File: config.mk
export PLATFORM = ihp-sg13g2
export DESIGN_NAME = cut_sequencer_param_flat
export DESIGN_NICKNAME = d
export VERILOG_FILES = /design/src/rtl/cut_sequencer_param_if.sv /design/src/rtl/cut_sequencer_param.sv /design/src/flat_wrapper.sv
export SDC_FILE = /design/constraint.sdc
export NUM_CORES = 1
export LEC_CHECK = 0
export BUFFER_PORTS_ARGS = -buffer_cell sg13g2_buf_4
export CORE_ASPECT_RATIO = 0.5
export CORE_MARGIN = 17
export CORE_UTILIZATION = 57
export CTS_CLUSTER_SIZE = 7
export DETAILED_ROUTE_END_ITERATION = 10
export PLACE_DENSITY = 0.82
export SLEW_MARGIN = 20
export SYNTH_ARGS = -nofsm -noshare
export SYNTH_HDL_FRONTEND = slang
export SYNTH_SLANG_ARGS = --single-unit
File: constraint.sdc
create_clock -name CLK -period 2.4 [get_ports CLK]
set_input_delay 0.12 -clock CLK [delete_from_list [all_inputs] [get_ports CLK]]
set_output_delay 0.12 -clock CLK [all_outputs]
set_load 0.01 [all_outputs]
File: src/rtl/cut_sequencer_param_if.sv
// Bus between the operator config/switch logic (master) and the cut
// sequencer (slave).
//   start/abort/hold      : operator controls
//   seg_len/num_seg_m1/layers : job configuration, captured on start
//   feed/cut              : actuator enables toward the drivers
//   busy/done             : job handshake
//   seg_idx/layer_cnt/feed_cnt : progress counters for display/debug
interface cut_sequencer_param_if #(
  parameter int LEN_W     = 8,
  parameter int NUM_SEG   = 4,
  parameter int SEG_IDX_W = 2,
  parameter int LAYER_W   = 4
);
  logic                       start;
  logic                       abort;
  logic                       hold;
  logic [NUM_SEG*LEN_W-1:0]   seg_len;
  logic [SEG_IDX_W-1:0]       num_seg_m1;
  logic [LAYER_W-1:0]         layers;
  logic                       feed;
  logic                       cut;
  logic                       busy;
  logic                       done;
  logic [SEG_IDX_W-1:0]       seg_idx;
  logic [LAYER_W-1:0]         layer_cnt;
  logic [LEN_W-1:0]           feed_cnt;

  modport master (
    output start, abort, hold, seg_len, num_seg_m1, layers,
    input  feed, cut, busy, done, seg_idx, layer_cnt, feed_cnt
  );

  modport slave (
    input  start, abort, hold, seg_len, num_seg_m1, layers,
    output feed, cut, busy, done, seg_idx, layer_cnt, feed_cnt
  );
endinterface

File: src/rtl/cut_sequencer_param.sv
// Parametrised cloth cut sequencer. For each layer it walks the active
// segment slots: feeds cloth for seg_len cycles (pausable with hold), then
// fires a PULSE_W-cycle cut. Zero-length slots are skipped without a cut.
// Ports:
//   CLK  : rising-edge clock
//   CLR  : asynchronous active-high clear
//   bus  : cut_sequencer_param_if slave (controls, config, actuator
//          enables, handshake and progress counters; all outputs registered)
module cut_sequencer_param #(
  parameter int LEN_W     = 8,
  parameter int NUM_SEG   = 4,
  parameter int SEG_IDX_W = 2,
  parameter int LAYER_W   = 4,
  parameter int PULSE_W   = 2
) (
  input  logic                  CLK,
  input  logic                  CLR,
  cut_sequencer_param_if.slave  bus
);

  localparam int PCNT_W = (PULSE_W > 1) ? $clog2(PULSE_W) : 1;

  localparam logic [1:0] S_IDLE = 2'd0;
  localparam logic [1:0] S_FEED = 2'd1;
  localparam logic [1:0] S_CUT  = 2'd2;
  localparam logic [1:0] S_DONE = 2'd3;

  logic [1:0]           state, st_n;
  logic [LEN_W-1:0]     seg_sh [NUM_SEG];
  logic [SEG_IDX_W-1:0] nseg_sh, nseg_clamped;
  logic [LAYER_W-1:0]   layers_sh;
  logic [PCNT_W-1:0]    pcnt_q, pcnt_n;
  logic                 feed_q, cut_q, busy_q, done_q;
  logic                 feed_n, cut_n, busy_n, done_n;
  logic [SEG_IDX_W-1:0] seg_q, seg_n;
  logic [LAYER_W-1:0]   lay_q, lay_n;
  logic [LEN_W-1:0]     fcnt_q, fcnt_n;
  logic                 latch, advance;

  // Segment/layer step taken at the end of a cut or a skipped slot.
  logic                 last_seg, adv_done;
  logic [SEG_IDX_W-1:0] adv_idx;
  logic [LAYER_W-1:0]   adv_layer;
  logic [LEN_W-1:0]     cur_len, adv_len;

  assign nseg_clamped = (int'(bus.num_seg_m1) > NUM_SEG - 1)
                        ? SEG_IDX_W'(NUM_SEG - 1) : bus.num_seg_m1;

  assign cur_len   = seg_sh[seg_q];
  assign last_seg  = (seg_q == nseg_sh);
  assign adv_idx   = last_seg ? '0 : seg_q + 1'b1;
  assign adv_layer = last_seg ? lay_q + 1'b1 : lay_q;
  assign adv_done  = last_seg && (adv_layer == layers_sh);
  assign adv_len   = seg_sh[adv_idx];

  // Outputs are computed for the cycle being entered, so the registers
  // below hold exactly what the actuators see; hold sampled at an edge
  // therefore decides whether the following FEED cycle is a fed one.
  always_comb begin
    // NOTE: every variable gets a default first so no path leaves it unassigned (no latch).
    st_n    = state;
    feed_n  = 1'b0;
    cut_n   = 1'b0;
    busy_n  = 1'b0;
    done_n  = 1'b0;
    seg_n   = seg_q;
    lay_n   = lay_q;
    fcnt_n  = fcnt_q;
    pcnt_n  = pcnt_q;
    latch   = 1'b0;
    advance = 1'b0;

    case (state)
      S_IDLE: begin
        if (bus.start && !bus.abort) begin
          latch  = 1'b1;
          seg_n  = '0;
          lay_n  = '0;
          fcnt_n = '0;
          if (bus.layers == '0) begin
            st_n   = S_DONE;
            done_n = 1'b1;
          end else begin
            st_n   = S_FEED;
            busy_n = 1'b1;
            feed_n = !bus.hold && (bus.seg_len[LEN_W-1:0] != '0);
          end
        end
      end
      S_FEED: begin
        busy_n = 1'b1;
        if (cur_len == '0) begin
          advance = 1'b1;
        end else if (feed_q) begin
          // This cycle was a fed one; the last fed cycle moves to CUT.
          if (fcnt_q == cur_len - 1'b1) begin
            st_n   = S_CUT;
            cut_n  = 1'b1;
            fcnt_n = '0;
            pcnt_n = '0;
          end else begin
            fcnt_n = fcnt_q + 1'b1;
            feed_n = !bus.hold;
          end
        end else begin
          feed_n = !bus.hold;
        end
      end
      S_CUT: begin
        if (pcnt_q == PCNT_W'(PULSE_W - 1)) begin
          advance = 1'b1;
        end else begin
          busy_n = 1'b1;
          cut_n  = 1'b1;
          pcnt_n = pcnt_q + 1'b1;
        end
      end
      S_DONE:  st_n = S_IDLE;
      default: st_n = S_IDLE;
    endcase

    if (advance) begin
      seg_n  = adv_idx;
      lay_n  = adv_layer;
      fcnt_n = '0;
      if (adv_done) begin
        st_n   = S_DONE;
        busy_n = 1'b0;
        done_n = 1'b1;
      end else begin
        st_n   = S_FEED;
        busy_n = 1'b1;
        feed_n = !bus.hold && (adv_len != '0);
      end
    end

    // Abort drops the actuators but leaves counters where they were.
    if (state != S_IDLE && bus.abort) begin
      st_n   = S_IDLE;
      feed_n = 1'b0;
      cut_n  = 1'b0;
      busy_n = 1'b0;
      done_n = 1'b0;
      seg_n  = seg_q;
      lay_n  = lay_q;
      fcnt_n = fcnt_q;
    end
  end

  always_ff @(posedge CLK or posedge CLR) begin
    if (CLR) begin
      // NOTE: the shadow config is tiny, so it is cleared too; nothing reads stale config after reset.
      state     <= S_IDLE;
      feed_q    <= 1'b0;
      cut_q     <= 1'b0;
      busy_q    <= 1'b0;
      done_q    <= 1'b0;
      seg_q     <= '0;
      lay_q     <= '0;
      fcnt_q    <= '0;
      pcnt_q    <= '0;
      nseg_sh   <= '0;
      layers_sh <= '0;
      for (int i = 0; i < NUM_SEG; i++) seg_sh[i] <= '0;
    end else begin
      // NOTE: non-blocking assignments so every register updates from pre-edge values.
      state  <= st_n;
      feed_q <= feed_n;
      cut_q  <= cut_n;
      busy_q <= busy_n;
      done_q <= done_n;
      seg_q  <= seg_n;
      lay_q  <= lay_n;
      fcnt_q <= fcnt_n;
      pcnt_q <= pcnt_n;
      if (latch) begin
        nseg_sh   <= nseg_clamped;
        layers_sh <= bus.layers;
        for (int i = 0; i < NUM_SEG; i++) seg_sh[i] <= bus.seg_len[i*LEN_W +: LEN_W];
      end
    end
  end

  assign bus.feed      = feed_q;
  assign bus.cut       = cut_q;
  assign bus.busy      = busy_q;
  assign bus.done      = done_q;
  assign bus.seg_idx   = seg_q;
  assign bus.layer_cnt = lay_q;
  assign bus.feed_cnt  = fcnt_q;

endmodule
File: src/flat_wrapper.sv
// flat-port wrapper written by rule: the top's interface ports become plain ports
module cut_sequencer_param_flat 
#(
  parameter int LEN_W     = 8,
  parameter int NUM_SEG   = 4,
  parameter int SEG_IDX_W = 2,
  parameter int LAYER_W   = 4,
  parameter int PULSE_W   = 2
)
  (CLK, CLR, bus_start, bus_abort, bus_hold, bus_seg_len, bus_num_seg_m1, bus_layers, bus_feed, bus_cut, bus_busy, bus_done, bus_seg_idx, bus_layer_cnt, bus_feed_cnt);
  cut_sequencer_param_if #(.LEN_W(LEN_W), .NUM_SEG(NUM_SEG), .SEG_IDX_W(SEG_IDX_W), .LAYER_W(LAYER_W)) bus_i ();
  input  logic CLK;
  input  logic CLR;
  input wire logic [$bits(bus_i.start)-1:0] bus_start;
  input wire logic [$bits(bus_i.abort)-1:0] bus_abort;
  input wire logic [$bits(bus_i.hold)-1:0] bus_hold;
  input wire logic [$bits(bus_i.seg_len)-1:0] bus_seg_len;
  input wire logic [$bits(bus_i.num_seg_m1)-1:0] bus_num_seg_m1;
  input wire logic [$bits(bus_i.layers)-1:0] bus_layers;
  output wire logic [$bits(bus_i.feed)-1:0] bus_feed;
  output wire logic [$bits(bus_i.cut)-1:0] bus_cut;
  output wire logic [$bits(bus_i.busy)-1:0] bus_busy;
  output wire logic [$bits(bus_i.done)-1:0] bus_done;
  output wire logic [$bits(bus_i.seg_idx)-1:0] bus_seg_idx;
  output wire logic [$bits(bus_i.layer_cnt)-1:0] bus_layer_cnt;
  output wire logic [$bits(bus_i.feed_cnt)-1:0] bus_feed_cnt;
  assign bus_i.start = bus_start;
  assign bus_i.abort = bus_abort;
  assign bus_i.hold = bus_hold;
  assign bus_i.seg_len = bus_seg_len;
  assign bus_i.num_seg_m1 = bus_num_seg_m1;
  assign bus_i.layers = bus_layers;
  assign bus_feed = bus_i.feed;
  assign bus_cut = bus_i.cut;
  assign bus_busy = bus_i.busy;
  assign bus_done = bus_i.done;
  assign bus_seg_idx = bus_i.seg_idx;
  assign bus_layer_cnt = bus_i.layer_cnt;
  assign bus_feed_cnt = bus_i.feed_cnt;
  cut_sequencer_param #(.LEN_W(LEN_W), .NUM_SEG(NUM_SEG), .SEG_IDX_W(SEG_IDX_W), .LAYER_W(LAYER_W), .PULSE_W(PULSE_W)) u_core (.CLK(CLK), .CLR(CLR), .bus(bus_i));
endmodule
==> flow_metrics.tcl, run 1 <==
set metrics [dict create \
    status "complete, but fails checks" \
    violations "fanout limit" \
    synth_area_leader_cell "dfrbpq_1" \
    nets 447 \
    worstPathCellList "buf_1, mux4_1, or4_1, o21ai_1, o21ai_1, buf_1, inv_1, nand3_1, o21ai_1" \
    max_freq_ghz 0.475 \
    setup.worst_path.class "reg2reg" \
    syn_avg_cell_area_um2 19.1 \
    fin_crit_ps 2100 \
    r2r_slack_ps 300 \
    cts_root_buf "buf_8" \
    syn_area_um2 5880 \
    wl_metal2_um 6150 \
    clock-sinks 59 \
    synth_top_area_share_pct 49.2 \
    crit_fanout 8 \
    postCtsHoldBufs 0 \
    clk_latency_ps 290 \
    worstSetupEndpointType "register" \
    gp_congestion 0.511 \
    crit_family "buffers and inverters" \
    grt_max_degree 17 \
    worst_setup_path_start_kind "register" \
    p_per_area_nw_per_um2 492 \
    crit_path_max_incr_delay_ps 370 \
    port_buffers 60 \
    drv_fanout 1 \
    synth_area_leaders "dfrbpq_1 (49%), mux2_1 (13%), mux4_1 (5.2%)" \
    ios 61 \
    die-area_um2 18800 \
    slew_headroom_pct 84.5 \
    routed.top_layer "Metal5" \
    crit_start "u_core.bus.seg_idx[0]" \
    leakage_nw 204 \
    synthCells 308 \
    worstPathArrival_ps 2260 \
    finClkSkew_ps 3.97 \
    dieWidth_um 178 \
    grt_first_pass_wirelength_um 19400 \
    rr_startpoint "u_core.bus.seg_idx[0]" \
    yosysWarnings 1 \
    fin_crit_sh_pct 87.7 \
    hp-class "in2reg" \
    die_h_um 106 \
    ys_seq_area_share_pct 49.2 \
    wl_metal4_um 484 \
    ant_nets 0 \
    dp_hpwl_um 9230 \
    drv_slew 0 \
    row_count 18 \
    core_area_um2 9730 \
    finalSetupViolations 0 \
    drc_errors 0 \
    timing.final.hold_violations 0 \
    grt_usage_pct 9.41 \
    ir_drop_mv 6.49 \
    first_iter_violations 246 \
    syn_to_final_growth_pct 29.5 \
    cts_max_path_buffers 2 \
    synth_cell_types 32 \
    start_util_pct 60.4 \
    drive_above_1_share_pct 19.4 \
    postCtsSetupBuffers 0 \
    fin_tns_setup_ps 0 \
    cap_violations 0 \
    ys_ff_latch 59 \
    htreeDepth 4 \
    vias 2772 \
    power_mw 3.74 \
    required_ps 2560 \
    worstHoldStart "bus_seg_len[31]" \
    first_global_vias 2838 \
    path_clk_slew_ps 30 \
    slowest_stage "mux4_1" \
    wl_per_cell_um 29.9 \
    cts_buffers 17 \
    path_common_cell "o21ai_1" \
    crit_buf_inv 3 \
    antenna_found_initial 0 \
    cts_resized 0 \
    n_tap_cell 0 \
    dr.pass1.iters 4 \
    cts_tree "built" \
    wirelength_um 12200 \
    gr-total-overflow 0 \
    nFillCells 371 \
    syn_nets 351 \
    avgViaCountPerCell 6.81 \
    worstMarginPinSlew_ps 389 \
    antenna_cells 0 \
    wl_metal3_um 5480 \
    grt_setup_unrepaired "no" \
]
==> path summary, 6_finish.rpt <==
check / end / depth (start not counted)
min: u_core.seg_sh[7] / 2
min reg2reg: u_core.seg_sh[31] / 1
max: u_core.bus.feed_cnt[0] / 9
max in group asynchronous: u_core.bus.feed / 4
min in group asynchronous: u_core.seg_sh[20] / 2
max reg2reg: u_core.bus.feed_cnt[0] / 9
==> power by group <==
group	switching, mW	internal (mW)	total, mW
clock	0.370	1.00	1.37
combinational	0.270	0.316	0.586
sequential	0.154	1.63	1.79
==> cell usage in the layout, fill, tap and decap left out, types with 2 or more instances in the layout <==
master,count
buf_4,60
dfrbpq_1,59
mux2_1,41
o21ai_1,30
buf_1,29
inv_1,19
nor4_1,17
a21oi_1,16
buf_16,16
nor2_1,15
nand2_1,13
nand3_1,11
mux4_1,8
nor2b_1,8
nor3_1,7
xor2_1,6
nand2b_1,6
xnor2_1,6
and2_1,5
or2_1,5
or3_1,5
a22oi_1,4
a21o_1,4
a221oi_1,3
or4_1,3
dlygate4sd3_1,3
nand4_1,2
==> cells by family (layout without fill, tap and decap cells) <==
kind of cell           Yosys count  after routing  share of synthesized area [%]
AO/OA/AOI/OAI                   57             57                           9.44
XOR/XNOR                        12             12                           2.96
buffers and inverters           29            128                           4.20
flip-flops                      59             59                           49.2
multiplexers                    49             49                           17.8
AND/OR/NAND/NOR                102            102                           16.4
==> synthesized netlist by cell type <==
| cell | count |
|---|---|
| a21o_1 | 4 |
| a21oi_1 | 16 |
| a221oi_1 | 3 |
| a22oi_1 | 4 |
| and2_1 | 5 |
| and3_1 | 1 |
| and4_1 | 1 |
| buf_1 | 10 |
| buf_16 | 1 |
| buf_2 | 1 |
| buf_4 | 3 |
| dfrbpq_1 | 59 |
| inv_1 | 14 |
| mux2_1 | 41 |
| mux4_1 | 8 |
| nand2_1 | 13 |
| nand2_2 | 1 |
| nand2b_1 | 6 |
| nand3_1 | 11 |
| nand3b_1 | 1 |
| nand4_1 | 2 |
| nor2_1 | 15 |
| nor2b_1 | 8 |
| nor3_1 | 7 |
| nor3_2 | 1 |
| nor4_1 | 17 |
| o21ai_1 | 30 |
| or2_1 | 5 |
| or3_1 | 5 |
| or4_1 | 3 |
| xnor2_1 | 6 |
| xor2_1 | 6 |
==> sequential cells by signal, indices dropped and copies added (netlist names) <==
name                  cells
u_core.pcnt_q             1
u_core.bus.cut            1
u_core.state              2
u_core.seg_sh            32
u_core.bus.busy           1
u_core.bus.feed_cnt       8
u_core.bus.layer_cnt      4
u_core.bus.seg_idx        2
u_core.nseg_sh            2
u_core.bus.done           1
u_core.layers_sh          4
u_core.bus.feed           1
==> layout make-up <==
type,count,area [um2],area share (%)
repair buffers,92,1130,14.8
clock inverters,5,27.2,0.357
clock buffers,17,749,9.84
inverters,14,76.2,1.00
flip-flops and latches,59,2890,37.9
multi-input cells,220,2740,36.0
==> metal layers <==
metal / global-route usage [%] / vias up
Metal5: 0.151 / -
Metal4: 0.400 / 2
Metal3: 14.7 / 99
Metal2: 23.5 / 1298
Metal1: - / 1373
==> stage by stage <==
stage	hold slack (ps)	util, %	cells	setup WS (ps)	cell area, um2
2_1_floorplan	231	-	308	616	5880
3_3_place_gp	313	69.8	382	444	6790
3_5_place_dp	315	69.8	382	330	6790
4_1_cts	2.07	77.8	404	326	7570
5_1_grt	0.587	78.3	407	191	7620
6_report	18.9	78.3	407	296	7620
Note: power is estimated with default switching activity, not from simulation.
==> run 2, diff against run 1 <==
Settings changed: CORE_ASPECT_RATIO 0.5 to unset, CORE_MARGIN 17 to 20.
==> run 2 against run 1 <==
Against the previous run: the flow still finishes with violations (fanout limit); sequential share of layout area shrank 1.1 points; count of clock-buffer cells in the layout stayed put; critical path depth unchanged; clock power decreased by 43%; critical path type unchanged; critical endpoint unchanged.
==> flow_metrics.tcl, run 2 (synthesis results as in run 1) <==
set metrics [dict create \
    core_area_um2 9950 \
    grt_usage_pct 8.76 \
    grt.metal4_usage_pct 0.331 \
    dr.pass1.iters 5 \
    ant_nets 0 \
    violations "fanout limit" \
    cts_buffers 17 \
    leakage_nw 209 \
    drive_above_1_share_pct 18.1 \
    mostFrequentLayoutCell "buf_4" \
    setup.worst_path.class "reg2reg" \
    fin_crit_ps 2150 \
    largest_reg_flops 32 \
    avgViaCountPerCell 6.65 \
    cts_max_path_buffers 2 \
    ios 61 \
    grt_first_pass_wirelength_um 19200 \
    metal3_usage_pct 12.3 \
    clk_latency_ps 330 \
    antenna_cells 0 \
    crit_fanout 8 \
    n_tap_cell 0 \
    instances_no_fill 441 \
    worst_setup_path_start_kind "register" \
    worstSetupEndpointType "register" \
    grt_max_degree 17 \
    slew_headroom_pct 87.6 \
    first_iter_violations 247 \
    fin_ws_ps 253 \
    layout_common_cells "buf_4 (61), dfrbpq_1 (59), mux2_1 (41), dlygate4sd3_1 (39), o21ai_1 (30)" \
    wirelength_um 12600 \
    drc_errors 0 \
    die-area_um2 20000 \
    top_register "u_core.seg_sh" \
    drv_fanout 1 \
    dp_hpwl_um 8720 \
    path_clk_slew_ps 30 \
    worstPathArrival_ps 2340 \
    fin_tns_setup_ps 0 \
    max_freq_ghz 0.466 \
    dp.cells 380 \
    required_ps 2600 \
    syn_to_final_growth_pct 33.2 \
    cap_violations 0 \
    status "complete, but fails checks" \
    cts_root_buf "buf_4" \
    wl_per_cell_um 28.6 \
    timing.final.hold_violations 0 \
    antenna_found_initial 0 \
    die_h_um 142 \
    ir_drop_mv 3.52 \
    port_buffers 60 \
    gr-total-overflow 0 \
    hp-class "in2reg" \
    fin_crit_sh_pct 89.5 \
    worstMarginPinSlew_ps 311 \
    start_util_pct 59.1 \
    htreeDepth 4 \
    cts_tree "built" \
    gp_congestion 0.524 \
    dieWidth_um 142 \
    clock-sinks 59 \
    postCtsSetupBuffers 0 \
    row_count 26 \
    gr-usage-metal2_pct 23.9 \
    p_per_area_nw_per_um2 407 \
    vias 2933 \
    busiest_layer "Metal2" \
    grt_setup_unrepaired "no" \
    first_global_vias 2816 \
    finalSetupViolations 0 \
    cts_resized 0 \
    nFillCells 361 \
    drv_slew 0 \
    finClkSkew_ps 3.61 \
    nets 481 \
    pre_cts_ws_ps 329 \
]
run 2: cell count changes in the layout (fill, tap and decap cells not counted), sizes merged:
cell | previous run | this run
dlygate4sd3 | 3 | 39
buf | 106 | 104
run 2: area by class of cell:
| type | count | area, um2 | area share (%) |
|---|---|---|---|
| Clock inverter | 5 | 27.2 | 0.347 |
| Sequential cell | 59 | 2890 | 36.9 |
| Clock buffer | 17 | 392 | 5.00 |
| Timing Repair Buffer | 126 | 1710 | 21.8 |
| Multi-Input combinational cell | 220 | 2740 | 35.0 |
| Inverter | 14 | 76.2 | 0.973 |
run 2: path summary, 6_finish.rpt:
path | from | end | slack (ps) | depth (start not counted)
min | bus_start | u_core.bus.busy | 50 | 4
max reg2reg | u_core.bus.seg_idx[0] | u_core.bus.feed_cnt[0] | 250 | 9
min in group asynchronous | CLR | u_core.seg_sh[22] | 150 | 2
min reg2reg | u_core.layers_sh[2] | u_core.layers_sh[2] | 330 | 1
max in group asynchronous | CLR | u_core.seg_sh[0] | 1600 | 5
max | u_core.bus.seg_idx[0] | u_core.bus.feed_cnt[0] | 250 | 9
run 2: worst max-delay path: stages, from the launching register on:
cell and delay, ps:
dfrbpq_1 310, buf_1 260, mux4_1 340, or4_1 250, o21ai_1 210, o21ai_1 130
buf_1 160, inv_1 130, nand3_1 100, o21ai_1 110
run 2: routing by layer:
layer	vias up	share of wire (%)	wire, um
Metal3	131	40	5040
Metal4	2	7.6	964
Metal5	-	0.032	4
Metal2	1357	52	6610
Metal1	1443	-	-
run 2: power breakdown:
group	internal, mW	switching, mW	total (mW)
sequential	1.63	0.162	1.79
combinational	0.346	0.264	0.610
clock	0.507	0.279	0.786
total	2.49	0.705	3.19
run 2: per-stage QoR:
step / hold WS (ps) / utilization [%] / total power, mW / instance area [um2]
after floorplan: 231 / - / 2.13 / 5880
after global routing: 43.1 / 78.7 / 3.31 / 7830
final: 47.6 / 78.7 / 3.19 / 7830
after global placement: 314 / 68.1 / 2.32 / 6780
after detailed placement: 315 / 68.1 / 2.35 / 6780
after CTS: 1.36 / 78.5 / 3.17 / 7820
run 2: repair_timing:
action | in CTS | in global routing
setup endpoints to repair | 0 | 0
endpoints found under the hold margin | 38 | 1
hold buffers | 38 | 1
==> run 3, diff against run 2 <==
Clock period 2.4 ns to 2.3 ns, I/O delays scaled along.
==> run 3 against run 2 <==
Against the previous run: clock skew rose by 3.0 ps; non-clock buffer count rose by 1; final cell count rose by 0.23%; highest routed layer is now Metal4; routed wire length up 3.8%; die area is the same; sequential power is 4% higher; the flow still finishes with violations (fanout limit).
==> flow_metrics.tcl, run 3 (synthesis results as in run 1) <==
set metrics [dict create \
    timing.final.hold_violations 0 \
    layout_common_cells "buf_4 (61), dfrbpq_1 (59), mux2_1 (41), dlygate4sd3_1 (39), o21ai_1 (30)" \
    required_ps 2520 \
    antenna_found_initial 0 \
    grt_setup_unrepaired "no" \
    cts_root_buf "buf_4" \
    mostFrequentLayoutCell "buf_4" \
    finClkSkew_ps 6.60 \
    max_freq_ghz 0.486 \
    worstPathArrival_ps 2280 \
    leakage_nw 214 \
    clock-sinks 59 \
    wl_metal2_um 7240 \
    first_global_vias 2880 \
    grt_max_degree 17 \
    p_int_mw 2.59 \
    min_to "u_core.bus.busy" \
    grt_usage_pct 9.41 \
    nets 482 \
    p_per_area_nw_per_um2 428 \
    setup.worst_path.class "reg2reg" \
    vias 2944 \
    antenna_cells 0 \
    ant_nets 0 \
    crit_family "buffers and inverters" \
    first_iter_violations 322 \
    largest_reg_flops 32 \
    dp_hpwl_um 8940 \
    worstMarginPinSlew_ps 323 \
    avgViaCountPerCell 6.66 \
    syn_to_final_growth_pct 33.4 \
    crit_buf_inv 2 \
    status "complete, but fails checks" \
    wl_metal3_um 5120 \
    drc_errors 0 \
    ir_drop_mv 5.27 \
    cts_max_path_buffers 2 \
    cap_violations 0 \
    path_common_cell "or3_1" \
    clk_latency_ps 340 \
    path_clk_slew_ps 30 \
    power_frac_comb_pct 19.3 \
    pwr-share-clk_pct 24.9 \
    slew_headroom_pct 87.1 \
    wl_metal4_um 736 \
    r2r_slack_ps 240 \
    worst_setup_path_start_kind "register" \
    fin_tns_setup_ps 0 \
    htreeDepth 4 \
    drv_fanout 1 \
    crit_fanout 8 \
    fin_crit_ps 2060 \
    n_tap_cell 0 \
    grt_first_pass_wirelength_um 20400 \
    dieWidth_um 142 \
    port_buffers 60 \
    rr_worst_depth 10 \
    top_register "u_core.seg_sh" \
    final_core_util_pct 78.8 \
    gr-total-overflow 0 \
    finalSetupViolations 0 \
    cts_tree "built" \
    share_seq_of_total_power_pct 55.8 \
    cts_buffers 17 \
    drive_above_1_share_pct 18.1 \
    wirelength_um 13100 \
    die_h_um 142 \
    die-area_um2 20000 \
    holdPathStages 4 \
    power_switching_mw 0.759 \
    gp_congestion 0.518 \
    worstSetupEndpointType "register" \
    drv_slew 0 \
    nFillCells 332 \
    wl_per_cell_um 29.6 \
    switching_share_pct 22.6 \
    r2r-end "u_core.pcnt_q" \
    dr.pass1.iters 4 \
    start_util_pct 59.1 \
    violations "fanout limit" \
    row_count 26 \
    worstHoldStart "bus_start" \
    fin_crit_sh_pct 89.5 \
    ios 61 \
    worstPathCellList "buf_2, buf_1, mux4_1, xnor2_1, or3_1, mux2_1, a22oi_1, o21ai_1, or3_1, a21o_1" \
    hp-class "in2reg" \
    crit_path_max_incr_delay_ps 300 \
    rr_startpoint "u_core.bus.seg_idx[0]" \
    slowest_stage "dfrbpq_1" \
    core_area_um2 9950 \
]
-- run 3: changes by cell type in the layout (fill, tap and decap cells not counted) --
cell and change:
buf_1 +1
-- run 3: cell type report --
cell class	count	area, um2	share of cell area (%)
repair buffers	127	1710	21.8
multi-input cells	220	2740	35.0
clock inverters	5	27.2	0.347
flip-flops and latches	59	2890	36.9
clock buffers	17	392	5.00
inverters	14	76.2	0.972
-- run 3: worst max path at each step --
stage | from | endpoint | slack (ps) | cells after the start
after CTS | u_core.bus.seg_idx[0] | u_core.pcnt_q | 240 | 10
after detailed placement | u_core.bus.seg_idx[0] | u_core.pcnt_q | 250 | 10
after global routing | u_core.bus.seg_idx[0] | u_core.bus.feed_cnt[4] | 80 | 10
after floorplan | u_core.bus.seg_idx[0] | u_core.pcnt_q | 520 | 10
final | u_core.bus.seg_idx[0] | u_core.pcnt_q | 240 | 10
after global placement | u_core.bus.seg_idx[0] | u_core.pcnt_q | 320 | 10
-- run 3: power groups by stage --
| stage | clock network, mW | registers, mW | logic, mW |
|---|---|---|---|
| after floorplan | 0 | 1.82 | 0.398 |
| after global placement | 0 | 1.86 | 0.562 |
| after detailed placement | 0 | 1.87 | 0.588 |
| after CTS | 0.834 | 1.86 | 0.636 |
| after global routing | 0.887 | 1.89 | 0.703 |
| final | 0.836 | 1.87 | 0.648 |
-- run 3: worst register-to-register path, stage delays in order, from the launching register on --
cell and delay, ps:
dfrbpq_1 300, buf_2 200, buf_1 210, mux4_1 210, xnor2_1 140, or3_1 150, mux2_1 120, a22oi_1 90
o21ai_1 180, or3_1 230, a21o_1 130
-- run 3: routing by layer --
metal	track usage [%]	part of all wire, %	vias to the layer above
Metal3	12.8	39	111
Metal2	26.2	55	1379
Metal5	0	0	-
Metal1	-	-	1454
Metal4	0.450	5.6	0
-- run 3: timing repair --
item | in CTS | in global routing
setup buffers | 0 | 0
hold buffers | 39 | 0
setup endpoints to repair | 0 | 1
gates resized for setup | 0 | 1
hold endpoints to repair | 39 | 0
-- run 3: per-stage QoR --
stage / instances / area (um2) / hold slack, ps / total power, mW / worst slack [ps]
2_1_floorplan: 308 / 5880 / 226 / 2.22 / 516
3_3_place_gp: 381 / 6780 / 310 / 2.42 / 317
3_5_place_dp: 381 / 6780 / 310 / 2.46 / 254
4_1_cts: 442 / 7840 / 30.3 / 3.33 / 244
5_1_grt: 442 / 7840 / 42.3 / 3.48 / 77.1
6_report: 442 / 7840 / 38.1 / 3.35 / 240
